This design was run with modified .lib files in place of the original ASAP7 PDK's. Gate delays, capacitances and power were changed (see the excerpt below), so these are not the results of the original ASAP7. The PDK's .lef, .gds and wire RC files are unchanged.

[config.mk]
export PLATFORM = asap7
export DESIGN_NAME = host_cmd_rx_param
export DESIGN_NICKNAME = d
export VERILOG_FILES = /design/src/rtl/host_rx_pkg.sv /design/src/rtl/host_rx_fifo.sv /design/src/rtl/host_cmd_rx_param.sv
export SDC_FILE = /design/constraint.sdc
export NUM_CORES = 1
export LEC_CHECK = 0
export ABC_AREA = 1
export BUFFER_PORTS_ARGS = -buffer_cell BUFx2_ASAP7_75t_R
export CORE_AREA = 1 1 40.1 40.3
export CORNER = TC
export CTS_CLUSTER_SIZE = 12
export DETAILED_ROUTE_END_ITERATION = 6
export DIE_AREA = 0 0 41.1 41.3
export SLEW_MARGIN = 20
export SYNTH_ARGS = -nofsm -noshare
export SYNTH_HDL_FRONTEND = slang
export SYNTH_SLANG_ARGS = --single-unit
export TC_NLDM_LIB_FILES = /design/modified/asap7sc7p5t_AO_RVT_TT_nldm_211120.lib /design/modified/asap7sc7p5t_INVBUF_RVT_TT_nldm_220122.lib /design/modified/asap7sc7p5t_OA_RVT_TT_nldm_211120.lib /design/modified/asap7sc7p5t_SIMPLE_RVT_TT_nldm_211120.lib /design/modified/asap7sc7p5t_SEQ_RVT_TT_nldm_220123.lib
export TNS_END_PERCENT = 5
[constraint.sdc]
# times in ps, capacitances in fF
create_clock -name clk -period 330 [get_ports clk]
set_input_delay 16.5 -clock clk [delete_from_list [all_inputs] [get_ports clk]]
set_output_delay 16.5 -clock clk [all_outputs]
set_load 5 [all_outputs]
[src/rtl/host_rx_pkg.sv]
// Shared constants for the host command receive front end: opcodes, error codes,
// packet byte offsets, frame field positions and the sequencer state encoding.
package host_rx_pkg;

    localparam int ENTRY_W = 72;

    localparam logic [7:0] OP_ENCRYPT_CFG = 8'h01;
    localparam logic [7:0] OP_READ        = 8'h03;

    localparam logic [2:0] ERR_NONE    = 3'd0;
    localparam logic [2:0] ERR_TARGET  = 3'd1;
    localparam logic [2:0] ERR_SIZE    = 3'd2;
    localparam logic [2:0] ERR_CHANNEL = 3'd3;
    localparam logic [2:0] ERR_OPCODE  = 3'd4;

    localparam int BYTE_OPCODE  = 0;
    localparam int BYTE_TARGET  = 1;
    localparam int BYTE_LEN     = 7;
    localparam int BYTE_PAYLOAD = 8;

    localparam int FRM_OPCODE_LSB  = 0;
    localparam int FRM_TARGET_LSB  = 8;
    localparam int FRM_CHANNEL_LSB = 56;
    localparam int FRM_ERR_LSB     = 64;
    localparam int FRM_ENC_BIT     = 72;

    typedef enum logic [1:0] {
        ST_IDLE   = 2'd0,
        ST_DECODE = 2'd1,
        ST_EMIT   = 2'd2,
        ST_DONE   = 2'd3
    } state_e;

    function automatic logic [7:0] pkt_byte(input logic [ENTRY_W-1:0] pkt, input int idx);
        return pkt[8*idx +: 8];
    endfunction

    function automatic logic [15:0] sat_inc16(input logic [15:0] v);
        return (v == 16'hFFFF) ? v : v + 16'd1;
    endfunction

endpackage

[src/rtl/host_rx_fifo.sv]
// Small synchronous FIFO holding the stored 72-bit packet prefixes.
// Head entry is presented combinationally on rdata while not empty.
module host_rx_fifo #(
    parameter int DEPTH = 4,
    parameter int W     = 72
) (
    input  logic         clk,
    input  logic         rst_n,
    input  logic         push,
    input  logic [W-1:0] wdata,
    input  logic         pop,
    output logic [W-1:0] rdata,
    output logic         full,
    output logic         empty
);
    localparam int AW = $clog2(DEPTH);

    logic [W-1:0] mem_q [DEPTH];
    logic [AW:0]  wr_ptr_q, wr_ptr_d;
    logic [AW:0]  rd_ptr_q, rd_ptr_d;
    logic         do_push, do_pop;

    // Extra pointer bit distinguishes full from empty when the indices match.
    assign full    = (wr_ptr_q[AW] != rd_ptr_q[AW]) && (wr_ptr_q[AW-1:0] == rd_ptr_q[AW-1:0]);
    assign empty   = (wr_ptr_q == rd_ptr_q);
    assign do_push = push && !full;
    assign do_pop  = pop && !empty;
    assign rdata   = mem_q[rd_ptr_q[AW-1:0]];

    always_comb begin
        wr_ptr_d = wr_ptr_q;
        rd_ptr_d = rd_ptr_q;
        if (do_push) wr_ptr_d = wr_ptr_q + 1'b1;
        if (do_pop)  rd_ptr_d = rd_ptr_q + 1'b1;
    end

    always_ff @(posedge clk or negedge rst_n) begin
        if (!rst_n) begin
            wr_ptr_q <= '0;
            rd_ptr_q <= '0;
        end else begin
            wr_ptr_q <= wr_ptr_d;
            rd_ptr_q <= rd_ptr_d;
        end
    end

    always_ff @(posedge clk) begin
        if (do_push) mem_q[wr_ptr_q[AW-1:0]] <= wdata;
    end

endmodule

[src/rtl/host_cmd_rx_param.sv]
// Host command receive front end: queues packets, decodes/checks them, keeps the
// per-channel encrypt mask and emits one frame per packet. HOST_RX_STATS_EN adds counters.
module host_cmd_rx_param #(
    parameter int IN_W       = 1024,
    parameter int OUT_W      = 144,
    parameter int NUM_CH     = 4,
    parameter int FIFO_DEPTH = 4
) (
    input  logic              clk,
    input  logic              reset,
    input  logic [IN_W-1:0]   input_data,
    input  logic              send_packet,
    output logic              in_ready,
    output logic [OUT_W-1:0]  encoded_output,
    output logic              out_valid,
    input  logic              out_ready,
    output logic [NUM_CH-1:0] encrypt_decrypt_passthrough,
    output logic              error,
    output logic [2:0]        error_code,
    output logic              done,
    output logic              overflow,
    output logic [1:0]        dbg_state
`ifdef HOST_RX_STATS_EN
    ,
    output logic [15:0]       stat_ok,
    output logic [15:0]       stat_err,
    output logic [15:0]       stat_drop
`endif
);
    import host_rx_pkg::*;

    // Handshakes: a packet enters when send_packet && in_ready at a rising edge; a frame
    // leaves when out_valid && out_ready at a rising edge, and the frame is held stable until then.
    state_e              state_q, state_d;
    logic [ENTRY_W-1:0]  pkt_q, pkt_d;
    logic [NUM_CH-1:0]   enc_q, enc_d;
    logic [OUT_W-1:0]    frame_q, frame_d;
    logic                out_valid_q, out_valid_d;
    logic                done_q, done_d;
    logic                error_q, error_d;
    logic [2:0]          error_code_q, error_code_d;
    logic                overflow_q, overflow_d;

    logic                fifo_full, fifo_empty, fifo_push, fifo_pop;
    logic [ENTRY_W-1:0]  fifo_rdata;
    logic                unused_bits;

    assign fifo_push   = send_packet && !fifo_full;
    assign unused_bits = ^{input_data, pkt_q};

    host_rx_fifo #(.DEPTH(FIFO_DEPTH), .W(ENTRY_W)) u_fifo (
        .clk   (clk),
        .rst_n (reset),
        .push  (fifo_push),
        .wdata (input_data[ENTRY_W-1:0]),
        .pop   (fifo_pop),
        .rdata (fifo_rdata),
        .full  (fifo_full),
        .empty (fifo_empty)
    );

    logic [7:0]        opcode, len_field, dec_channel;
    logic [47:0]       target;
    logic [2:0]        dec_code;
    logic [NUM_CH-1:0] enc_next;
    logic              enc_bit;
    logic [OUT_W-1:0]  dec_frame;

    always_comb begin
        opcode      = pkt_byte(pkt_q, BYTE_OPCODE);
        len_field   = pkt_byte(pkt_q, BYTE_LEN);
        target      = pkt_q[8*BYTE_TARGET +: 48];
        dec_code    = ERR_NONE;
        dec_channel = '0;
        enc_next    = enc_q;
        enc_bit     = 1'b0;
        case (opcode)
            OP_ENCRYPT_CFG: begin
                if (target != '1)              dec_code = ERR_TARGET;
                else if (len_field != 8'h01)   dec_code = ERR_SIZE;
                else                           enc_next = pkt_q[8*BYTE_PAYLOAD +: NUM_CH];
            end
            OP_READ: begin
                dec_channel = len_field;
                if (len_field >= 8'(NUM_CH)) dec_code = ERR_CHANNEL;
            end
            default: dec_code = ERR_OPCODE;
        endcase
        // Out-of-range channels match no mask bit and report 0.
        for (int i = 0; i < NUM_CH; i++) begin
            if (dec_channel == 8'(i)) enc_bit = enc_next[i];
        end
        dec_frame = '0;
        dec_frame[FRM_OPCODE_LSB +: 8]  = opcode;
        dec_frame[FRM_TARGET_LSB +: 48] = target;
        dec_frame[FRM_CHANNEL_LSB +: 8] = dec_channel;
        dec_frame[FRM_ERR_LSB +: 8]     = {5'b0, dec_code};
        dec_frame[FRM_ENC_BIT]          = enc_bit;
    end

    always_comb begin
        state_d      = state_q;
        pkt_d        = pkt_q;
        enc_d        = enc_q;
        frame_d      = frame_q;
        out_valid_d  = out_valid_q;
        done_d       = 1'b0;
        error_d      = error_q;
        error_code_d = error_code_q;
        fifo_pop     = 1'b0;
        overflow_d   = overflow_q | (send_packet & fifo_full);
        case (state_q)
            ST_IDLE: begin
                if (!fifo_empty) begin
                    fifo_pop = 1'b1;
                    pkt_d    = fifo_rdata;
                    state_d  = ST_DECODE;
                end
            end
            ST_DECODE: begin
                enc_d        = enc_next;
                frame_d      = dec_frame;
                error_d      = (dec_code != ERR_NONE);
                error_code_d = dec_code;
                out_valid_d  = 1'b1;
                state_d      = ST_EMIT;
            end
            ST_EMIT: begin
                if (out_ready) begin
                    out_valid_d  = 1'b0;
                    error_d      = 1'b0;
                    error_code_d = ERR_NONE;
                    done_d       = 1'b1;
                    state_d      = ST_DONE;
                end
            end
            ST_DONE: state_d = ST_IDLE;
            default: state_d = ST_IDLE;
        endcase
    end

    always_ff @(posedge clk or negedge reset) begin
        if (!reset) begin
            state_q      <= ST_IDLE;
            pkt_q        <= '0;
            enc_q        <= '0;
            frame_q      <= '0;
            out_valid_q  <= 1'b0;
            done_q       <= 1'b0;
            error_q      <= 1'b0;
            error_code_q <= ERR_NONE;
            overflow_q   <= 1'b0;
        end else begin
            state_q      <= state_d;
            pkt_q        <= pkt_d;
            enc_q        <= enc_d;
            frame_q      <= frame_d;
            out_valid_q  <= out_valid_d;
            done_q       <= done_d;
            error_q      <= error_d;
            error_code_q <= error_code_d;
            overflow_q   <= overflow_d;
        end
    end

    assign in_ready                    = !fifo_full;
    assign encoded_output              = frame_q;
    assign out_valid                   = out_valid_q;
    assign encrypt_decrypt_passthrough = enc_q;
    assign error                       = error_q;
    assign error_code                  = error_code_q;
    assign done                        = done_q;
    assign overflow                    = overflow_q;
    assign dbg_state                   = state_q;

`ifdef HOST_RX_STATS_EN
    logic [15:0] stat_ok_q, stat_ok_d, stat_err_q, stat_err_d, stat_drop_q, stat_drop_d;

    // The emitted frame is still held in frame_q during DONE, so its error field decides.
    always_comb begin
        stat_ok_d   = stat_ok_q;
        stat_err_d  = stat_err_q;
        stat_drop_d = stat_drop_q;
        if (state_q == ST_DONE) begin
            if (frame_q[FRM_ERR_LSB +: 3] == ERR_NONE) stat_ok_d  = sat_inc16(stat_ok_q);
            else                                       stat_err_d = sat_inc16(stat_err_q);
        end
        if (send_packet && fifo_full) stat_drop_d = sat_inc16(stat_drop_q);
    end

    always_ff @(posedge clk or negedge reset) begin
        if (!reset) begin
            stat_ok_q   <= '0;
            stat_err_q  <= '0;
            stat_drop_q <= '0;
        end else begin
            stat_ok_q   <= stat_ok_d;
            stat_err_q  <= stat_err_d;
            stat_drop_q <= stat_drop_d;
        end
    end

    assign stat_ok   = stat_ok_q;
    assign stat_err  = stat_err_q;
    assign stat_drop = stat_drop_q;
`endif

endmodule

[asap7_excerpts/config.mk]
# Excerpt of asap7/config.mk
# A value set with ?= is a default, which the design's own settings replace.
export DONT_USE_CELLS          = *x1p*_ASAP7* *xp*_ASAP7*
export DONT_USE_CELLS          += SDF* ICG*
export IO_PLACER_H             ?= M4
export IO_PLACER_V             ?= M5
export PLACE_DENSITY ?= 0.60
export MIN_ROUTING_LAYER       ?= M2
export MIN_CLK_ROUTING_LAYER   ?= M4
export MAX_ROUTING_LAYER       ?= M7
[asap7_excerpts/tech.lef]
# Excerpt of asap7/lef/asap7_tech_1x_201209.lef
LAYER M2
  TYPE ROUTING ;
  DIRECTION HORIZONTAL ;
  WIDTH 0.018 ;
  PITCH 0.045 0.036 ;
END M2
LAYER M3
  TYPE ROUTING ;
  DIRECTION VERTICAL ;
  PITCH 0.036 ;
  WIDTH 0.018 ;
END M3
LAYER M4
  TYPE ROUTING ;
  DIRECTION HORIZONTAL ;
  PITCH 0.048 ;
  WIDTH 0.024 ;
END M4
LAYER M5
  TYPE ROUTING ;
  DIRECTION VERTICAL ;
  PITCH 0.048 ;
  WIDTH 0.024 ;
END M5
LAYER M6
  TYPE ROUTING ;
  DIRECTION HORIZONTAL ;
  PITCH 0.064 ;
  WIDTH 0.032 ;
END M6
LAYER M7
  TYPE ROUTING ;
  DIRECTION VERTICAL ;
  PITCH 0.064 ;
  WIDTH 0.032 ;
  TYPE ROUTING ;
  DIRECTION VERTICAL ;
END M7
# Excerpt of asap7/lef/asap7sc7p5t_28_R_1x_220121a.lef
SITE asap7sc7p5t
  CLASS CORE ;
  SIZE 0.054 BY 0.270 ;
END asap7sc7p5t
[asap7_excerpts/setRC.tcl]
# Excerpt of asap7/setRC.tcl
# kohm/um and fF/um, for estimates until the routed wires are extracted.
set_layer_rc -layer M2 -resistance 4.62311E-02 -capacitance 1.84542E-01
set_layer_rc -layer M3 -resistance 3.63251E-02 -capacitance 1.53955E-01
set_layer_rc -layer M4 -resistance 2.03083E-02 -capacitance 1.89434E-01
set_layer_rc -layer M5 -resistance 1.93005E-02 -capacitance 1.71593E-01
set_layer_rc -layer M6 -resistance 1.18619E-02 -capacitance 1.76146E-01
set_layer_rc -layer M7 -resistance 1.25311E-02 -capacitance 1.47030E-01
set_wire_rc -signal -resistance 3.23151E-02 -capacitance 1.73323E-01
set_wire_rc -clock -resistance 5.13971E-02 -capacitance 1.44549E-01
[asap7_excerpts/modified/cells.lib]
/* Modified .lib (not the original ASAP7 values) */
/* Excerpt of the modified library that the flow read. Cells: for some kinds of gate, the type with
   the most instances after synthesis of the first run. It also covers part of the worst setup path
   after layout of the first run. Some of that path's arcs have their delay table, with only the
   index points near the path's slews and loads. Where several tables fit an arc's edges, the
   slowest sets its delay; tables that set no delay on this path are left out. The other tables are
   samples, cut to their first index points. All files have the units and conditions of the first.
   Everything else is left out. */
/* /design/modified/asap7sc7p5t_AO_RVT_TT_nldm_211120.lib (modified) */
library (asap7sc7p5t_AO_RVT_TT_nldm_211120) {
  delay_model : table_lookup;
  capacitive_load_unit (1,ff);
  leakage_power_unit : "1pW";
  time_unit : "1ps";
  voltage_unit : "1V";
  input_threshold_pct_fall : 50;
  input_threshold_pct_rise : 50;
  nom_voltage : 0.7;
  output_threshold_pct_fall : 50;
  output_threshold_pct_rise : 50;
  slew_lower_threshold_pct_fall : 10;
  slew_lower_threshold_pct_rise : 10;
  slew_upper_threshold_pct_fall : 90;
  slew_upper_threshold_pct_rise : 90;
  lu_table_template (delay_template_7x7_x1) {
    variable_1 : input_net_transition;
    variable_2 : total_output_net_capacitance;
  }
  power_lut_template (power_template_7x7_x1) {
    variable_1 : input_transition_time;
    variable_2 : total_output_net_capacitance;
  }
  cell (AO21x1_ASAP7_75t_R) {
    area : 0.08748;
    leakage_power () {
      value : 59.4532;
    }
    pin (Y) {
      direction : output;
      function : "(A1 * A2) + (B)";
      max_capacitance : 46.08;
      timing () {
        related_pin : "B";
        timing_sense : positive_unate;
        timing_type : combinational;
        when : "(!A1 * A2)";
        cell_rise (delay_template_7x7_x1) {
          index_1 ("10, 20, 40");
          index_2 ("0.72, 1.44, 2.88");
          values ( \
            "13.4977, 16.1866, 21.2781", \
            "16.0802, 18.7773, 23.8792", \
            "19.6878, 22.4276, 27.5844" \
          );
        }
      }
      internal_power () {
        related_pin : "B";
        when : "(!A1 * !A2)";
        rise_power (power_template_7x7_x1) {
          index_1 ("5, 10, 20");
          index_2 ("0.72, 1.44");
          values ( \
            "0.0707504, 0.0735882", \
            "0.0678384, 0.0705159", \
            "0.0649852, 0.0672418" \
          );
        }
      }
    }
    pin (A1) {
      direction : input;
      capacitance : 0.67835;
      rise_capacitance : 0.67835;
      fall_capacitance : 0.667924;
    }
    pin (A2) {
      direction : input;
      capacitance : 0.695424;
      rise_capacitance : 0.695424;
      fall_capacitance : 0.694924;
    }
    pin (B) {
      direction : input;
      capacitance : 0.696299;
      rise_capacitance : 0.688702;
      fall_capacitance : 0.696299;
    }
  }
}
/* /design/modified/asap7sc7p5t_INVBUF_RVT_TT_nldm_220122.lib (modified) */
library (asap7sc7p5t_INVBUF_RVT_TT_nldm_211120) {
  lu_table_template (delay_template_7x7_x1) {
    variable_1 : input_net_transition;
    variable_2 : total_output_net_capacitance;
  }
  cell (BUFx2_ASAP7_75t_R) {
    area : 0.0729;
    leakage_power () {
      value : 69.5773;
    }
    pin (Y) {
      direction : output;
      function : "A";
      max_capacitance : 92.16;
    }
    pin (A) {
      direction : input;
      capacitance : 0.699905;
      rise_capacitance : 0.699905;
      fall_capacitance : 0.699841;
    }
  }
  cell (BUFx3_ASAP7_75t_R) {
    area : 0.08748;
    pin (Y) {
      direction : output;
      function : "A";
      max_capacitance : 92.16;
      timing () {
        related_pin : "A";
        timing_sense : positive_unate;
        timing_type : combinational;
        cell_fall (delay_template_7x7_x1) {
          index_1 ("20, 40");
          index_2 ("1.44, 2.88, 5.76");
          values ( \
            "18.7191, 20.6009, 23.7769", \
            "23.9943, 25.974, 29.2552" \
          );
        }
      }
    }
    pin (A) {
      direction : input;
      capacitance : 0.824763;
      rise_capacitance : 0.824763;
      fall_capacitance : 0.824731;
    }
  }
  cell (INVx1_ASAP7_75t_R) {
    area : 0.04374;
    leakage_power () {
      value : 29.6721;
    }
    pin (Y) {
      direction : output;
      function : "!A";
      max_capacitance : 46.08;
    }
    pin (A) {
      direction : input;
      capacitance : 0.737714;
      rise_capacitance : 0.737714;
      fall_capacitance : 0.73738;
    }
  }
  cell (INVx4_ASAP7_75t_R) {
    area : 0.08748;
    pin (Y) {
      direction : output;
      function : "!A";
      max_capacitance : 184.32;
      timing () {
        related_pin : "A";
        timing_sense : negative_unate;
        timing_type : combinational;
        cell_fall (delay_template_7x7_x1) {
          index_1 ("5, 10, 20");
          index_2 ("2.88, 5.76");
          values ( \
            "4.27266, 6.04721", \
            "5.47134, 7.34618", \
            "7.16869, 9.66521" \
          );
        }
      }
    }
    pin (A) {
      direction : input;
      capacitance : 2.78038;
      rise_capacitance : 2.77996;
      fall_capacitance : 2.78038;
    }
  }
}
/* /design/modified/asap7sc7p5t_OA_RVT_TT_nldm_211120.lib (modified) */
library (asap7sc7p5t_OA_RVT_TT_nldm_211120) {
  lu_table_template (delay_template_7x7_x1) {
    variable_1 : input_net_transition;
    variable_2 : total_output_net_capacitance;
  }
  cell (OA21x2_ASAP7_75t_R) {
    area : 0.10206;
    leakage_power () {
      value : 110.25;
    }
    pin (Y) {
      direction : output;
      function : "(A1 * B) + (A2 * B)";
      max_capacitance : 92.16;
      timing () {
        related_pin : "A1";
        timing_sense : positive_unate;
        timing_type : combinational;
        cell_rise (delay_template_7x7_x1) {
          index_1 ("5, 10, 20");
          index_2 ("1.44, 2.88");
          values ( \
            "15.3555, 18.0403", \
            "16.4627, 19.1456", \
            "18.8725, 21.5148" \
          );
        }
      }
    }
    pin (A1) {
      direction : input;
      capacitance : 0.765464;
      rise_capacitance : 0.75506;
      fall_capacitance : 0.765464;
    }
    pin (A2) {
      direction : input;
      capacitance : 0.80715;
      rise_capacitance : 0.805815;
      fall_capacitance : 0.80715;
    }
    pin (B) {
      direction : input;
      capacitance : 0.790263;
      rise_capacitance : 0.790263;
      fall_capacitance : 0.779853;
    }
  }
}
/* /design/modified/asap7sc7p5t_SIMPLE_RVT_TT_nldm_211120.lib (modified) */
library (asap7sc7p5t_SIMPLE_RVT_TT_nldm_211120) {
  lu_table_template (delay_template_7x7_x1) {
    variable_1 : input_net_transition;
    variable_2 : total_output_net_capacitance;
  }
  power_lut_template (power_template_7x7_x1) {
    variable_1 : input_transition_time;
    variable_2 : total_output_net_capacitance;
  }
  cell (AND2x2_ASAP7_75t_R) {
    area : 0.08748;
    leakage_power () {
      value : 67.4037;
    }
    pin (Y) {
      direction : output;
      function : "(A * B)";
      max_capacitance : 92.16;
    }
    pin (A) {
      direction : input;
      capacitance : 0.608991;
      rise_capacitance : 0.608991;
      fall_capacitance : 0.59233;
    }
    pin (B) {
      direction : input;
      capacitance : 0.663166;
      rise_capacitance : 0.662791;
      fall_capacitance : 0.663166;
    }
  }
  cell (AND3x4_ASAP7_75t_R) {
    area : 0.20412;
    pin (Y) {
      direction : output;
      function : "(A * B * C)";
      max_capacitance : 184.32;
      timing () {
        related_pin : "A";
        timing_sense : positive_unate;
        timing_type : combinational;
        cell_fall (delay_template_7x7_x1) {
          index_1 ("5, 10, 20");
          index_2 ("5.76, 11.52");
          values ( \
            "24.5098, 29.6733", \
            "25.9982, 31.1637", \
            "29.307, 34.4777" \
          );
        }
      }
    }
    pin (A) {
      direction : input;
      capacitance : 1.25359;
      rise_capacitance : 1.2518;
      fall_capacitance : 1.25359;
    }
    pin (B) {
      direction : input;
      capacitance : 1.20058;
      rise_capacitance : 1.20058;
      fall_capacitance : 1.15463;
    }
    pin (C) {
      direction : input;
      capacitance : 1.24084;
      rise_capacitance : 1.24084;
      fall_capacitance : 1.19355;
    }
  }
  cell (NAND2x1_ASAP7_75t_R) {
    area : 0.08748;
    leakage_power () {
      value : 68.4266;
    }
    pin (Y) {
      direction : output;
      function : "(!A) + (!B)";
      max_capacitance : 46.08;
      timing () {
        related_pin : "A";
        timing_sense : negative_unate;
        timing_type : combinational;
        cell_rise (delay_template_7x7_x1) {
          index_1 ("5, 10, 20");
          index_2 ("0.72, 1.44");
          values ( \
            "13.9053, 17.8773", \
            "16.2039, 20.3064", \
            "21.1059, 25.131" \
          );
        }
      }
    }
    pin (A) {
      direction : input;
      capacitance : 1.16842;
      rise_capacitance : 1.16842;
      fall_capacitance : 1.12569;
    }
    pin (B) {
      direction : input;
      capacitance : 1.16859;
      rise_capacitance : 1.16683;
      fall_capacitance : 1.16859;
    }
  }
  cell (NOR2x1_ASAP7_75t_R) {
    area : 0.08748;
    leakage_power () {
      value : 46.7758;
    }
    pin (Y) {
      direction : output;
      function : "(!A * !B)";
      max_capacitance : 46.08;
      timing () {
        related_pin : "B";
        timing_sense : negative_unate;
        timing_type : combinational;
        cell_rise (delay_template_7x7_x1) {
          index_1 ("20, 40, 80");
          index_2 ("0.72, 1.44, 2.88, 5.76");
          values ( \
            "9.3312, 12.0272, 16.4335, 25.0015", \
            "11.9135, 15.5146, 21.1741, 29.9799", \
            "15.1242, 20.0321, 27.5886, 39.4203" \
          );
        }
      }
      internal_power () {
        related_pin : "B";
        rise_power (power_template_7x7_x1) {
          index_1 ("5, 10");
          index_2 ("0.72, 1.44");
          values ( \
            "0.127725, 0.130229", \
            "0.123676, 0.127528" \
          );
        }
      }
    }
    pin (A) {
      direction : input;
      capacitance : 1.22166;
      rise_capacitance : 1.17577;
      fall_capacitance : 1.22166;
    }
    pin (B) {
      direction : input;
      capacitance : 1.24096;
      rise_capacitance : 1.24096;
      fall_capacitance : 1.23795;
    }
  }
  cell (OR3x1_ASAP7_75t_R) {
    area : 0.08748;
    leakage_power () {
      value : 70.1384;
    }
    pin (Y) {
      direction : output;
      function : "(A) + (B) + (C)";
      max_capacitance : 46.08;
      timing () {
        related_pin : "A";
        timing_sense : positive_unate;
        timing_type : combinational;
        cell_rise (delay_template_7x7_x1) {
          index_1 ("5, 10, 20");
          index_2 ("0.72, 1.44, 2.88");
          values ( \
            "17.03, 20.9472, 28.3913", \
            "19.1749, 23.0847, 30.5405", \
            "22.8549, 26.7741, 34.2382" \
          );
        }
      }
    }
    pin (A) {
      direction : input;
      capacitance : 0.692066;
      rise_capacitance : 0.692066;
      fall_capacitance : 0.689612;
    }
    pin (B) {
      direction : input;
      capacitance : 0.647083;
      rise_capacitance : 0.633839;
      fall_capacitance : 0.647083;
    }
    pin (C) {
      direction : input;
      capacitance : 0.647417;
      rise_capacitance : 0.632938;
      fall_capacitance : 0.647417;
    }
  }
  cell (TIEHIx1_ASAP7_75t_R) {
    area : 0.04374;
    leakage_power () {
      value : 0.73654;
    }
    pin (H) {
      direction : output;
      function : "1";
    }
  }
  cell (XNOR2x2_ASAP7_75t_R) {
    area : 0.16038;
    leakage_power () {
      value : 203.422;
    }
    pin (Y) {
      direction : output;
      function : "(A * B) + (!A * !B)";
      max_capacitance : 92.16;
    }
    pin (A) {
      direction : input;
      capacitance : 1.30336;
      rise_capacitance : 1.29765;
      fall_capacitance : 1.30336;
    }
    pin (B) {
      direction : input;
      capacitance : 1.26007;
      rise_capacitance : 1.26007;
      fall_capacitance : 1.11993;
    }
  }
  cell (XOR2x1_ASAP7_75t_R) {
    area : 0.17496;
    pin (Y) {
      direction : output;
      function : "(A * !B) + (!A * B)";
      max_capacitance : 46.08;
      timing () {
        related_pin : "A";
        timing_sense : positive_unate;
        timing_type : combinational;
        when : "!B";
        cell_fall (delay_template_7x7_x1) {
          index_1 ("40, 80");
          index_2 ("0.72, 1.44");
          values ( \
            "41.9093, 44.609", \
            "51.0592, 53.9615" \
          );
        }
      }
    }
    pin (A) {
      direction : input;
      capacitance : 2.03546;
      rise_capacitance : 2.03546;
      fall_capacitance : 2.01373;
    }
    pin (B) {
      direction : input;
      capacitance : 2.04026;
      rise_capacitance : 2.04026;
      fall_capacitance : 1.98427;
    }
  }
}
/* /design/modified/asap7sc7p5t_SEQ_RVT_TT_nldm_220123.lib (modified) */
library (asap7sc7p5t_SEQ_RVT_TT_nldm_220123) {
  lu_table_template (delay_template_7x7) {
    variable_1 : input_net_transition;
    variable_2 : total_output_net_capacitance;
  }
  power_lut_template (passive_power_template_7x1) {
    variable_1 : input_transition_time;
  }
  cell (DFFASRHQNx1_ASAP7_75t_R) {
    area : 0.37908;
    pin (QN) {
      direction : output;
      function : "IQN";
      max_capacitance : 46.08;
      timing () {
        related_pin : "CLK";
        timing_sense : non_unate;
        timing_type : rising_edge;
        cell_fall (delay_template_7x7) {
          index_1 ("10, 20, 40");
          index_2 ("2.88, 5.76, 11.52");
          values ( \
            "64.1192, 76.6083, 96.7144", \
            "67.2448, 79.7361, 99.8439", \
            "72.5157, 85.0107, 105.133" \
          );
        }
      }
    }
    pin (CLK) {
      direction : input;
      capacitance : 0.45827;
      rise_capacitance : 0.45827;
      fall_capacitance : 0.456485;
    }
    pin (D) {
      direction : input;
      capacitance : 0.556062;
      rise_capacitance : 0.556062;
      fall_capacitance : 0.553167;
    }
    pin (RESETN) {
      direction : input;
      capacitance : 0.732392;
      rise_capacitance : 0.732392;
      fall_capacitance : 0.729951;
    }
    pin (SETN) {
      direction : input;
      capacitance : 1.06866;
      rise_capacitance : 1.06647;
      fall_capacitance : 1.06866;
    }
    ff (IQN,IQNN) {
      clear : "!SETN";
      clocked_on : "CLK";
      next_state : "!D";
      preset : "!RESETN";
    }
  }
  cell (DFFHQNx1_ASAP7_75t_R) {
    area : 0.2916;
    leakage_power () {
      value : 105.679;
    }
    pin (QN) {
      direction : output;
      function : "IQN";
      max_capacitance : 46.08;
    }
    pin (CLK) {
      direction : input;
      capacitance : 0.469989;
      rise_capacitance : 0.469722;
      fall_capacitance : 0.469989;
      internal_power () {
        when : "(!D * !QN)";
        fall_power (passive_power_template_7x1) {
          index_1 ("5, 10");
          values ( \
            "0.384471, 0.382171" \
          );
        }
      }
    }
    pin (D) {
      direction : input;
      capacitance : 0.553234;
      rise_capacitance : 0.553234;
      fall_capacitance : 0.550149;
    }
    ff (IQN,IQNN) {
      clocked_on : "CLK";
      next_state : "!D";
    }
  }
}
Results with the modified .lib:
# Word-level counts from Yosys, hierarchy flattened
# Memory sizes are Yosys's and may differ from the RTL's. A register that Yosys moved wholly into a read port is not among the register bits.
# Index checks and enable logic that the tools add are counted.
word_totals:
  word_cells: 72
  output_inout_bits: 158
  input_bits: 1028
  n_memories: 1
  ff_bits: 87
  mem_bits_rw: 288
mem_list:
  columns: ["name", "depth", "word_bits", "rd", "rd_ports_with_merged_regs", "write_ports", "line_no", "rtl"]
  rows:
  - ["u_fifo.mem_q", 4, 72, 1, 1, 1, "host_rx_fifo.sv:18", "logic [W-1:0] mem_q [DEPTH];"]
op_classes:
  reduce_logical: 14
  n_bitwise: 3
  order_cmp: 1
  n_eq_ne: 15
  n_addsub: 2
  n_mux: 26
ops:
  columns: ["op", "n"]
  rows:
  - ["!= test 48 bit, second input constant", 1]
  - ["== test 8 x 2 -> 1 bit, second input constant", 3]
  - ["== test 8 x 1 -> 1 bit, second input constant", 2]
  - ["2-to-1 mux 4 bit", 3]
  - ["one-hot mux 3 bit (2 select lines)", 2]
  - ["2-to-1 mux 1 bit", 11]
  - ["2-to-1 mux 2 bit", 5]
  - [">= comparator 8 x 3 -> 1 bit, second input constant", 1]
  - ["logical NOT 8 bit", 1]
  - ["2-to-1 mux 8 bit", 1]
  - ["!= test 8 x 1 -> 1 bit, second input constant", 1]
  - ["one-hot mux 2 bit (4 select lines)", 1]
  - ["adder 3 x 1 -> 3 bit, second input constant", 2]
  - ["AND reduction 2 bit", 3]
  - ["== test 2 bit, second input constant", 2]
  - ["logical AND 1 bit", 4]
  - ["!= test 2 bit, second input constant", 2]
  - ["one-hot mux 1 bit (2 select lines)", 2]
  - ["== test 3 bit", 1]
  - ["logical NOT 1 bit", 3]
  - ["2-to-1 mux 3 bit", 1]
  - ["nonzero test 3 bit", 1]
  - ["== test 2 x 1 -> 1 bit, second input constant", 1]
  - ["== test 2 bit", 1]
  - ["other kinds (6)", 6]

# Logic depth before layout (Yosys ltp)
# Gate-level depths: netlist of the first run.
depth:
  ltp_word: 8
  depth_mapped: 12
  ltp_nobuf: 12

# Hierarchy
# From an unflattened synthesis of the first run, not the netlist that was laid out.
hier_totals:
  cells_unflattened: 2700
  area_unflattened_um2: 364.150
by_module_without_submodules:
  columns: ["module", "n_inst", "seq_area_each_um2", "cells_per_inst", "area_per_inst_um2"]
  rows:
  - ["host_rx_fifo", 1, 86.255, 1949, 259.378]
  - ["host_cmd_rx_param", 1, 56.483, 751, 104.772]

# Least setup slack after synthesis of the first run
# No wires, ideal clock.
synth_timing:
  path_type: "flip-flop to flip-flop"
  start: "reg u_fifo.wr_ptr_q[1]"
  end: "mem u_fifo.mem_q[0][28]"
  setup_time_ps: 13.9
  n_path_buf: 3
  stages_incl_launch_ff: 11
  t_required_ps: 316.1
  arrival_ps: 293.3
  synth_period_minus_slack_ps: 307.2
  setup_slack_ps: 22.8
  path_cell_list: "DFFASRHQNx1 > XOR2x1 > NOR2x1 > AND2x4 > INVx4 > AND2x4 > AND3x1 > BUFx6f > BUFx12f > BUFx12f > AO21x2"
synth_between:
  elab_chain_len: 7
synth_rtl:
  columns: ["element", "line_no", "rtl"]
  rows:
  - ["start, declared", "host_rx_fifo.sv:19", "logic [AW:0] wr_ptr_q, wr_ptr_d;"]
  - ["start signal, assigned", "host_rx_fifo.sv:42", "wr_ptr_q <= wr_ptr_d;"]
  - ["== test 2 bit *", "host_rx_fifo.sv:24", "assign full = (wr_ptr_q[AW] != rd_ptr_q[AW]) && (wr_ptr_q[AW-1:0] == rd_ptr_q[AW-1:0]);"]
  - ["logical AND 1 bit *", "host_rx_fifo.sv:24", null]
  - ["logical NOT 1 bit *", null, null]
  - ["named net in_ready", "host_cmd_rx_param.sv:13", "output logic in_ready,"]
  - ["logical AND 1 bit", "host_cmd_rx_param.sv:48", "assign fifo_push = send_packet && !fifo_full;"]
  - ["logical AND 1 bit *", "host_rx_fifo.sv:26", "assign do_push = push && !full;"]
  - ["2-to-1 mux 1 bit *", "host_rx_fifo.sv:48", "if (do_push) mem_q[wr_ptr_q[AW-1:0]] <= wdata;"]
  - ["2-to-1 mux 1 bit (not written as such) *", "host_rx_fifo.sv:48", null]
  - ["end, declared", "host_rx_fifo.sv:18", null]
# The timed path passes the listed nets; every way through them passes the cells marked *.

# Worst setup path in the final report of the first run
layout_timing:
  start: "reg u_fifo.rd_ptr_q[0]"
  end: "mem u_fifo.mem_q[1][37]"
layout_between:
  elab_chain_len: 7
layout_rtl:
  columns: ["element", "line_no", "rtl"]
  rows:
  - ["start, declared", "host_rx_fifo.sv:20", "logic [AW:0] rd_ptr_q, rd_ptr_d;"]
  - ["start signal, assigned", "host_rx_fifo.sv:43", "rd_ptr_q <= rd_ptr_d;"]
  - ["== test 2 bit *", "host_rx_fifo.sv:24", null]
  - ["logical AND 1 bit *", "host_rx_fifo.sv:24", null]
  - ["logical NOT 1 bit *", "host_rx_fifo.sv:26, host_cmd_rx_param.sv:48", null]
  - ["logical AND 1 bit", "host_cmd_rx_param.sv:48", null]
  - ["logical AND 1 bit *", "host_rx_fifo.sv:26", null]
  - ["2-to-1 mux 1 bit *", "host_rx_fifo.sv:48", null]
  - ["2-to-1 mux 1 bit (not written as such) *", "host_rx_fifo.sv:48", null]
# Mark *: on every way between the ends. The rest lies on a longest branch, timed or not.

# Use of the excerpt's cells after synthesis of the first run
synth_cell_usage:
  columns: ["cell_type", "n", "total_area_um2"]
  rows:
  - ["AO21x1", 442, 38.666]
  - ["NOR2x1", 425, 37.179]
  - ["DFFHQNx1", 272, 79.315]
  - ["INVx1", 172, 7.523]
  - ["DFFASRHQNx1", 155, 58.757]
  - ["BUFx2", 137, 9.987]
  - ["OA21x2", 45, 4.593]
  - ["BUFx3", 26, 2.274]
  - ["NAND2x1", 13, 1.137]
  - ["AND2x2", 12, 1.050]
  - ["AND3x4", 3, 0.612]
  - ["XNOR2x2", 3, 0.481]
  - ["XOR2x1", 2, 0.350]
  - ["INVx4", 1, 0.087]
  - ["OR3x1", 1, 0.087]
  - ["TIEHIx1", 1, 0.044]
  - ["other types (18)", 260, 34.263]
  - ["total", 1970, 276.408]

# Worst setup path after layout of the first run, arc by arc
# Extracted parasitics: loads include the wires, and delays are computed at the effective capacitance, not at the whole load.
layout_launch:
  path_type: "flip-flop to flip-flop"
  launch_clock_arrival_ps: 88.6
layout_arcs:
  columns: ["cell_type", "arc", "edges", "input_wire_delay_ps", "input_transition_ps", "fanout", "load_cap_fF", "arc_delay_ps"]
  rows:
  - ["DFFASRHQNx1", "CLK -> QN", "rise -> fall", 0.0, 10.7, 2, 4.12, 69.3]
  - ["XOR2x1", "A -> Y", "fall -> fall", 0.7, 45.0, 1, 1.34, 45.4]
  - ["NOR2x1", "B -> Y", "fall -> rise", 0.1, 27.7, 2, 2.29, 16.1]
  - ["AND2x4", "B -> Y", "rise -> rise", 0.3, 21.5, 2, 4.24, 22.8]
  - ["INVx4", "A -> Y", "rise -> fall", 0.9, 14.2, 2, 2.82, 6.0]
  - ["AND2x4", "B -> Y", "fall -> fall", 0.2, 6.4, 6, 7.89, 20.8]
  - ["AND3x4", "A -> Y", "fall -> fall", 1.6, 18.6, 5, 9.39, 31.2]
  - ["BUFx3", "A -> Y", "fall -> fall", 2.2, 23.6, 1, 3.24, 21.8]
  - ["BUFx12f", "A -> Y", "fall -> fall", 0.3, 10.7, 28, 32.11, 17.9]
  - ["NOR2x1", "B -> Y", "fall -> rise", 15.9, 53.0, 1, 0.76, 13.2]
  - ["AO21x1", "B -> Y", "rise -> rise", 0.1, 15.9, 1, 0.77, 15.2]
  - ["BUFx2", "A -> Y", "rise -> rise", 0.1, 10.8, 1, 0.63, 14.7]
layout_capture:
  arrival_ps: 405.3
  t_required_ps: 405.2
  setup_slack_ps: -0.2

Results with the modified .lib:
==> results of run 1 <==
[worst min-delay path, delay by kind of cell]
kind	cells	cell delay, ps
AOI/OAI and AO/OA	1	18
buffers and inverters	5	74
[per-layer routing]
metal  wire (um)  part of all wire (%)  global-route usage [%]  vias up
M7             0                     0                       0        -
M5           190                   2.7                   0.946        0
M3          2980                    43                    8.57      848
M2          3160                    46                    12.6    10300
M4           599                   8.6                    1.63      198
M1             -                     -                       -     7408
M6             0                     0                       0        0
[through the flow]
stage	setup slack, ps	power [uW]	hold slack, ps
floorplan	22.8	5630	-3.18
global placement	14.8	6170	30.3
detailed placement	16.8	6190	30.1
CTS	4.55	7720	1.27
global route	-12.0	8030	5.52
finish	-0.177	7680	9.55
[state kept, by name, summed over array words and instances (netlist names)]
register                     count
dbg_state                        2
done                             1
u_fifo.rd_ptr_q                  3
u_fifo.mem_q                   272
overflow                         1
encrypt_decrypt_passthrough      4
u_fifo.wr_ptr_q                  3
encoded_output                  68
error_code                       3
out_valid                        1
pkt_q                           68
error                            1
[worst paths after layout]
| path | start | endpoint |
|---|---|---|
| max | u_fifo.rd_ptr_q[0] | u_fifo.mem_q[1][37] |
| min | input_data[51] | u_fifo.mem_q[3][51] |
| max reg2reg | u_fifo.rd_ptr_q[0] | u_fifo.mem_q[1][37] |
| min reg2reg | pkt_q[65] | pkt_q[65] |
| max in group asynchronous | reset | done |
| min in group asynchronous | reset | pkt_q[34] |
[power by group through the flow]
stage	clock [uW]	sequential (uW)	combinational, uW
finish	1350	2570	3750
global route	1430	2620	3980
CTS	1370	2570	3770
detailed placement	0	2590	3600
global placement	0	2590	3580
floorplan	0	2540	3090
[what timing repair did]
action / in CTS / in global routing
setup buffers: 0 / 2
endpoints found under the setup margin: 0 / 35
gates resized for setup: 0 / 10
hold buffers: 331 / 1
hold endpoints to repair: 380 / 1
[kinds of logic (layout without fill, tap and decap cells)]
family / after synthesis / count (layout)
buffers and inverters: 375 / 801
AND/OR/NAND/NOR: 480 / 480
flip-flops: 427 / 427
XOR/XNOR: 7 / 7
AO/OA/AOI/OAI: 679 / 679
other: 2 / 231
[layout make-up]
class / instances / area [um^2] / area share (%)
Sequential cell: 427 / 138 / 41.0
Multi-Input combinational cell: 1166 / 110 / 32.8
Timing Repair Buffer: 565 / 44.8 / 13.3
Clock buffer: 59 / 14.0 / 4.16
Tap cell: 363 / 10.6 / 3.15
Tie cell: 231 / 10.1 / 3.00
Inverter: 174 / 7.73 / 2.30
Clock inverter: 3 / 0.948 / 0.282
[synthesized netlist by cell type (23+ instances only)]
cell type | n | area share (%)
AO21x1 | 442 | 14
AO21x2 | 40 | 1.5
AO221x1 | 28 | 1.5
AOI21x1 | 75 | 3.2
BUFx12f | 23 | 2.2
BUFx2 | 137 | 3.6
BUFx3 | 26 | 0.82
DFFASRHQNx1 | 155 | 21
DFFHQNx1 | 272 | 29
INVx1 | 172 | 2.7
NOR2x1 | 425 | 13
OA211x2 | 42 | 1.8
OA21x2 | 45 | 1.7
==> metrics list, run 1 <==
* Status: complete, but fails checks
- Failing checks: setup timing
- Leakage power of the design: 0.126 uW
- The worst setup path is captured at a flop.
- TritonCTS created 41 clock buffers.
* Highest clock rate: 3.03 GHz
- Combinational family with the most area after synthesis: compound AO/OA/AOI/OAI gates
* Global-route wire length before repair: 10,200 um
* Number of buffers on the longest clock path: 3
- Cell count after synthesis: 1,970
- Worst Path Required: 405 ps
- For this configuration, the core starts out at a cell density of 18.1%.
* Netlist cell types: 34
* Final setup slack of the worst path: -0.177 ps
- Summing the areas of all xor and xnor instances in the mapped netlist gives 0.417% of the synthesized area.
- Net switching is 48.1% of the power.
- Hold Vio Cnt, Final: 0
- WL/cell: 2.32 um
* Fillcell total: 6,490
- Highest-delay cell along the critical path: DFFASRHQNx1
* Arrival time reported for the critical path endpoint: 405 ps
* Routed wire length: 6930 um
- Setup TNS: -0.177 ps
- The signal on the critical path passes through XOR2x1, NOR2x1, AND2x4, INVx4, AND2x4, AND3x4, BUFx3, BUFx12f, NOR2x1, AO21x1, BUFx2.
* Internal power contribution: 3990 uW
* Diode count: 0
* Final setup vio count: 1
- Summing all placed instances gives a cell area of 297 um^2.
- The first detailed-routing pass took 4 iterations.
- I/O pins: 1,186
* Worst Reg-to-Reg Cells: 11
- Worst hold path cell count: 6
- For this run, the leading register cell type out of synthesis is DFFHQNx1.
* Die area: 1700 um^2
- Final cell area excluding filler cells: 336 um^2
- The final layout contains 3,634 nets.
- Rows: 145
- Syn-to-layout area delta: 21.7%
- Number of synthesized register bits: 427
- Gr usage total: 4.83%
- CTS tree: built
* Worst hold path class: in -> reg
- Across the run, the number of max-cap violations was 0.
- In this run the horizontal extent of the chip is 41.1 um.
- Sequential share of power: 33.5%
* Final instance count without filler cells: 2,988
* H-tree levels: 2
- Synthesized-area fraction occupied by and/or/nand/nor cells: 15.6%
* Total instance count after detailed placement: 2,592
- For this run, asynchronously set or reset flops after synthesis account for 36.3%.
* Sequential cell area fraction in the yosys report: 50.0%
* Count of buffers inserted at the top-level ports: 153
* First DRT Iteration DRCs: 444
* Fraction of layout cells with a size suffix above 1: 29.8%
- At the pin with the least slew margin, the transition time is 185 ps.
- Routability Congestion: 0.530
- Among cell families on the critical path, the largest total delay comes from simple AND/OR/NAND/NOR gates.
* Clk network pwr share: 17.6%
* Max stage delay on crit path: 69 ps
- For this design, the sink count on the clock tree is 427.
* DRT antenna net count: 0
- Max IR drop VDD: 7.06 mV
* Post-route DRC: 0
* Vias: 18,800
* Number of max-slew violations in the final report: 0
- Core Util, Final: 22.0%
- Adder-Cell Fraction of Synth Area: 0%
- From bottom edge to top edge, the die measures 41.3 um.
- Average via count per standard cell: 6.28
- The floorplan step defined a core boundary enclosing 1530 um^2.
* Fraction of the mapped netlist area in compound gates: 23.8%
- Clock latency of the later-clocked register in the worst-skew pair: 89 ps
* Vias in the first global route: 16,600
* Top library cells by usage in the layout, fill and taps aside: BUFx2 (501), AO21x1 (442), NOR2x1 (424)
- The worst setup path is launched from a flop.
- For this run the aggregate overflow at the end of global routing stands at 0.
- Leading cell type in the layout, fill and taps excluded: BUFx2
* Part of the cycle the worst path needs: 100%
- The tree is rooted in a BUFx8.
* Total power divided by cell area: 22,800 nW/um^2
* Unrepaired setup endpoints after global routing: yes
* Setup slack, reg-to-reg: -0.2 ps
- The number of buffers and inverters on the critical path is 4.
- In this run the tightest slew margin relative to its limit is 42.2%.
- Avg Cell Area, Syn: 0.140 um^2
- In this run, the combinational gates consume 48.9% of the power.
- Across the routed clock network, the largest skew measured is 12.7 ps.
* Switching power summed over all nets: 3690 uW
* Worst setup path class: reg -> reg
- The mapped netlist covers 276 um^2.
- Peak fanout along the critical path: 28
* Count of synthesis-stage warnings from yosys: 1
- Subtracting the final worst setup slack from the clock period gives 330 ps.
- Sum of net half-perimeters after detailed placement: 5050 um
- Clock-pin slew reported for the worst setup and hold paths after clock tree synthesis: 11 ps
* CP Depth: 11
* Maximum number of pins on one net before global-route repair: 80
No activity file was read; power rests on OpenSTA's default activity.
==> inputs of run 2 (changes only) <==
Settings changed: TNS_END_PERCENT 5 to unset.
Results with the modified .lib:
==> metrics list, run 2 (synthesis results as in run 1) <==
- Most frequent cell on the critical path: AND2x4
- Final setup vio count: 0 (-1)
* # Max-Cap Violations: 0 (unchanged)
- The overall routed net length came to 6950 um (+0.19%).
* Worst hold path class: in -> reg
- Clock-pin slew reported for the worst setup and hold paths after clock tree synthesis: 11 ps (about the same)
- The via count was 18,700 (-0.12%).
- The top achievable clock speed was 3.03 GHz (about the same).
- The number of failing hold endpoints at the final stage is 0 (unchanged).
- Startpoint of the tightest hold check path: input_data[16]
* Number of max-slew violations in the final report: 0 (unchanged)
- Count of buffers inserted at the top-level ports: 153 (unchanged)
- The y dimension of the die was 41.3 um (unchanged).
* Worst hold slack: 8.97 ps (-0.585 ps)
* Unrepaired setup endpoints after global routing: yes
- Overall power after layout: 7680 uW (about the same)
- Core Box Area: 1530 um^2 (unchanged)
- Max stage delay on crit path: 64 ps (-5 ps)
- The setup skew after layout is 12.7 ps (-0.0250 ps).
- In this run the critical register-to-register path is captured at u_fifo.mem_q[1][37].
* Crit path capture type: flop
* Leading cell type in the layout, fill and taps excluded: BUFx2
- The worst setup path is of the reg -> reg kind.
- Number of iterations in the first detailed-routing pass: 4 (unchanged)
- The number of global-route vias before repair was 16,600 (unchanged).
* WL/cell: 2.32 um (+0.15%)
- Total area of multi-input combinational cells: 110 um^2 (about the same)
- The max-slew headroom at the worst pin came to 41.0% (-1.2 points).
* Average via count per standard cell: 6.27 (-0.15%)
* Number of buffers on the longest clock path: 3 (unchanged)
- Final instance count without filler cells: 2,989 (+0.033%)
- Status: finished clean
* Worst Path Required: 401 ps (-4 ps)
* Clock sink count: 427 (unchanged)
- Worst Reg-to-Reg Cells: 11 (unchanged)
- Family with the most delay on the worst path: simple AND/OR/NAND/NOR gates
* Sum of net half-perimeters after detailed placement: 5050 um (unchanged)
* Highest-delay cell along the critical path: DFFASRHQNx1
* Routability Congestion: 0.530 (unchanged)
- Fillcell total: 6,490 (unchanged)
- The global-route congestion overflow total came to 0 (unchanged).
- Maximum number of pins on one net before global-route repair: 80 (unchanged)
- The instance count along the most critical hold path was 6 (unchanged).
- Arrival time reported for the critical path endpoint: 401 ps (-4 ps)
- Sink of the worst hold path: u_fifo.mem_q[0][16]
- The number of placed I/O pins was 1,186 (unchanged).
- Setup slack, reg-to-reg: 0.1 ps (about the same)
- Max reg flops: 272 (unchanged)
* Core Util, Final: 22.0% (about the same)
* Diode count: 0 (unchanged)
- The leakage power summed over all cells came to 0.126 uW (+0.25%).
* Critical Path Source Type: flop
- Cells along the critical path: XNOR2x2, INVx1, AND2x4, INVx4, AND2x4, AND3x4, BUFx3, BUFx12f, NOR2x1, AO21x1, BUFx2
- The power density over cell area came to 22,800 nW/um^2 (about the same).
- The global-route wire length before repair is 10,200 um (unchanged).
* Top library cells by usage in the layout, fill and taps aside: BUFx2 (501), AO21x1 (442), NOR2x1 (423)
- First DRT Iteration DRCs: 396 (-11%)
* Final setup slack of the worst path: 0.147 ps (+0.324 ps)
- Horiz. Die Dim: 41.1 um (unchanged)
- Syn-to-layout area delta: 21.8% (about the same)
- Part of the cycle the worst path needs: 100% (about the same)
- Rows: 145 (unchanged)
- The area enclosed by the die boundary is 1700 um^2 (unchanged).
* Origin of the critical flop-to-flop path: u_fifo.rd_ptr_q[2]
* Root buffer cell: BUFx8
* Peak fanout along the critical path: 28 (unchanged)
- Initial Utilization: 18.1% (unchanged)
- The worst-margin pin slew came to 189 ps (+3.86 ps).
- H-tree levels: 2 (unchanged)
* DRT antenna net count: 0 (unchanged)
- The maximum resistive drop on vdd was 7.09 mV (+0.32%).
- TritonCTS built the clock tree.
- The CTS buffer count was 41 (unchanged).
- Fraction of layout cells with a size suffix above 1: 29.9% (+0.065 points)
- The final-stage net count was 3,635 (+0.028%).
- The area used by sequential logic in the layout is 138 um^2 (unchanged).
* Crit path buffers/inverters: 5 (+1)
- Clock latency of the later-clocked register in the worst-skew pair: 89 ps (about the same)
- Worst slack, placed: 16.8 ps (unchanged)
* Total instance count after detailed placement: 2,592 (unchanged)
* Post-route DRC: 0 (unchanged)
- Final critical path time including I/O delays and setup: 330 ps (-0.324 ps)
- Gr usage total: 4.83% (unchanged)
[run 2: changes by cell type in the layout (fill, tap and decap cells not counted)]
cell / delta
NOR2x1: -1
BUFx4f: +1
NOR2x2: +1
BUFx6f: -1
BUFx12f: +1
[run 2: per-layer routing]
metal	vias to the layer above	part of all wire, %	routed length (um)	track usage [%]
M5	0	2.7	190	0.946
M1	7410	-	-	-
M7	-	0	0	0
M2	10300	46	3170	12.6
M4	199	8.7	606	1.63
M6	0	0	0	0
M3	839	43	2980	8.57
[run 2: layout make-up]
cell class                 instances  area share [%]
clock buffer                      59            4.15
clock inverter                     3           0.281
inverter                         174            2.30
multi-input combinational       1166            32.7
sequential                       427            41.0
tap                              363            3.14
tie                              231            3.00
timing repair buffer             566            13.4
[run 2: timing repair]
item                                   in CTS  in global routing
setup endpoints to repair                   0                 35
hold buffers                              331                  1
setup buffers                               0                  3
endpoints found under the hold margin     380                  1
resized for setup                           0                 14
[run 2: power breakdown]
part	internal, uW	switching [uW]	total [uW]
clock	692	659	1350
sequential	1920	654	2570
combinational	1380	2380	3760
[run 2: per-stage QoR]
step / setup TNS [ps] / area [um^2]
floorplan: 0 / 286
global placement: 0 / 297
detailed placement: 0 / 297
CTS: 0 / 336
global route: -59.2 / 337
finish: 0 / 337
[run 2: worst max path at each step]
stage | start | end | slack (ps) | cells past startpoint
after detailed placement | u_fifo.rd_ptr_q[0] | pkt_q[21] | 17 | 7
after global routing | u_fifo.rd_ptr_q[0] | u_fifo.mem_q[1][37] | -12 | 11
after CTS | u_fifo.rd_ptr_q[0] | u_fifo.mem_q[3][26] | 5 | 10
after floorplan | u_fifo.wr_ptr_q[1] | u_fifo.mem_q[0][28] | 23 | 10
after global placement | u_fifo.rd_ptr_q[0] | pkt_q[21] | 15 | 7
final | u_fifo.rd_ptr_q[2] | u_fifo.mem_q[1][37] | 0.1 | 11
[run 2: worst min-delay path: stages]
cell    delay [ps]
BUFx2           13
BUFx2           14
BUFx2           14
BUFx2           14
BUFx2           18
AO21x1          18
==> inputs of run 3 (changes only) <==
Settings changed: MAX_ROUTING_LAYER set to M5.
Results with the modified .lib:
==> metrics list, run 3 (synthesis results as in run 1) <==
* Status: complete, but fails checks
* Failing checks: hold timing, setup timing
* Total area of multi-input combinational cells: 110 um^2 (unchanged)
* Leading cell type in the layout, fill and taps excluded: BUFx2
* Max IR drop VDD: 7.48 mV (+5.6%)
* Initial Utilization: 18.1% (unchanged)
- The number of global-route vias before repair is 16,900 (+1.5%).
* Max reg flops: 272 (unchanged)
- The combinational fraction of design power is 49.0% (about the same).
- The switching part of the total came to 48.0% (about the same).
- The detailed-route DRC error count is 0 (unchanged).
- The final period utilization is 101% (+0.79 points).
- The number of maximum-capacitance constraint violations came to 0 (unchanged).
- The worst endpoint required time was 391 ps (-10 ps).
* Core Box Area: 1530 um^2 (unchanged)
* Gr usage total: 6.25% (+1.4 points)
* Worst hold slack: -0.306 ps (-9.27 ps)
- Die area: 1700 um^2 (unchanged)
* Peak fanout along the critical path: 71 (+150%)
* Sequential cell area in the final layout: 138 um^2 (unchanged)
- Horiz. Die Dim: 41.1 um (unchanged)
* Leakage power of the design: 0.127 uW (+0.39%)
- The global-route wire length before repair was 10,200 um (about the same).
- The worst setup slack after layout was -2.47 ps (-2.62 ps).
* Floorplan die height: 41.3 um (unchanged)
- TritonCTS built the clock tree.
- The number of cells in the finished layout apart from fillers is 2,992 (+0.10%).
- The via-per-instance ratio was 6.24 (-0.43%).
- Vias: 18,700 (-0.33%)
- The number of DRC markers in iteration 0 came to 387 (-2.3%).
* Routed wire length: 6950 um (unchanged)
* TritonCTS buffer count: 41 (unchanged)
* Total instance count after detailed placement: 2,592 (unchanged)
- Sum of net half-perimeters after detailed placement: 5070 um (+0.34%)
- The per-cell routed wire length was 2.32 um (-0.10%).
* Final setup vio count: 2 (+2)
* Diode count: 0 (unchanged)
- I/O pins: 1,186 (unchanged)
- Worst-margin pin slew: 198 ps (+9.34 ps)
* Fillcell total: 6,510 (+0.31%)
- Switching power summed over all nets: 3700 uW (+0.20%)
- Setup TNS: -3.95 ps (-3.95 ps)
* Final critical path time including I/O delays and setup: 332 ps (+2.62 ps)
* Count of nets after finishing: 3,636 (+0.028%)
* Number of buffers on the longest clock path: 3 (unchanged)
- Routability Congestion: 0.577 (+8.8%)
* Clk network pwr share: 17.6% (about the same)
- Core Util, Final: 22.1% (+0.034 points)
* Overall power after layout: 7700 uW (+0.29%)
- The min-delay analysis places its worst path in the category in -> async.
- Root buffer cell: BUFx8
* Clock sink count: 427 (unchanged)
- The worst setup path is launched from a flop.
* Maximum number of pins on one net before global-route repair: 80 (unchanged)
* DRT antenna net count: 0 (unchanged)
* Clock latency of the later-clocked register in the worst-skew pair: 90 ps (about the same)
- Worst setup path class: reg -> reg
- The clock-pin slew on the worst setup and hold paths is 11 ps (about the same).
- Internal power contribution: 4000 uW (+0.37%)
- Crit path capture type: flop
- Count of buffers inserted at the top-level ports: 153 (unchanged)
- Arrival time reported for the critical path endpoint: 393 ps (-8 ps)
* Worst Skew: 14.0 ps (+1.36 ps)
* H-tree levels: 2 (unchanged)
- Relative to the synthesized area, the layout overhead comes to 22.0%.
- Unrepaired setup endpoints after global routing: yes
- Total power divided by cell area: 22,800 nW/um^2 (+0.14%)
- Sequential share of power: 33.4% (about the same)
* Remaining Overflow, GRT: 0 (unchanged)
- Number of max-slew violations in the final report: 0 (unchanged)
- The number of failing hold endpoints at the final stage is 1 (+1).
* Fraction of layout cells with a size suffix above 1: 29.9% (+0.080 points)
- The max-slew headroom at the worst pin was 38.1% (-2.9 points).
- Highest clock rate: 3.01 GHz (-0.79%)
- Top library cells by usage in the layout, fill and taps aside: BUFx2 (505), AO21x1 (442), NOR2x1 (423)
* Number of iterations in the first detailed-routing pass: 4 (unchanged)
* Rows: 145 (unchanged)
run 3: cell count changes in the layout (fill, tap and decap cells not counted):
cell	before	now
BUFx10	3	6
BUFx12f	4	2
BUFx16f	37	38
BUFx2	501	505
BUFx3	49	44
BUFx4f	1	3
BUFx6f	23	22
BUFx8	5	6
run 3: worst max-delay path, cell delays in order (launching register included):
cell and delay, ps:
DFFASRHQNx1 68, BUFx12 35, INVx2 20, BUFx10 34, AO21x1 36, OA21x2 13, OA211x2 31, AOI21x1 12
run 3: what timing repair did:
action / in CTS / in global routing
gates resized for setup: 0 / 18
hold buffers: 334 / 0
endpoints found under the hold margin: 354 / 0
setup buffers: 0 / 1
endpoints found under the setup margin: 0 / 41
run 3: path summary, 6_finish.rpt:
check                                    from                  to  slack, ps  cells past startpoint
max                        u_fifo.rd_ptr_q[0]           pkt_q[22]         -2                      7
min                                     reset           pkt_q[34]       -0.3                      5
max reg2reg                u_fifo.rd_ptr_q[0]           pkt_q[22]         -2                      7
min reg2reg                         pkt_q[65]           pkt_q[65]         55                      1
max in group asynchronous               reset  encoded_output[56]        175                      6
min in group clk                input_data[1]  u_fifo.mem_q[3][1]          8                      6
run 3: stage by stage:
| stage | setup slack (ps) | cell area [um^2] |
|---|---|---|
| after floorplan | 22.8 | 286 |
| after global placement | 15.3 | 297 |
| after detailed placement | 15.5 | 297 |
| after CTS | 7.02 | 336 |
| after global routing | -5.49 | 337 |
| final | -2.47 | 337 |
run 3: per-layer routing:
metal | global-route usage, % | routed length [um] | vias to the layer above
M6 | - | 0 | 0
M1 | - | - | 7414
M3 | 8.60 | 3000 | 831
M5 | 0.860 | 166 | 0
M4 | 1.63 | 590 | 195
M7 | - | 0 | -
M2 | 12.5 | 3190 | 10200
run 3: layout make-up:
type	instances	share of cell area, %
sequential	427	40.9
multi-input combinational	1166	32.7
timing repair buffer	567	13.5
clock buffer	61	4.19
tap	363	3.14
tie	231	3.00
inverter	174	2.29
clock inverter	3	0.281
run 3: power groups by stage:
stage                     Clock [uW]  Sequential [uW]  Combinational (uW)
after global placement             0             2590                3580
after floorplan                    0             2540                3090
after CTS                       1380             2580                3780
final                           1360             2570                3770
after global routing            1430             2620                4010
after detailed placement           0             2590                3600
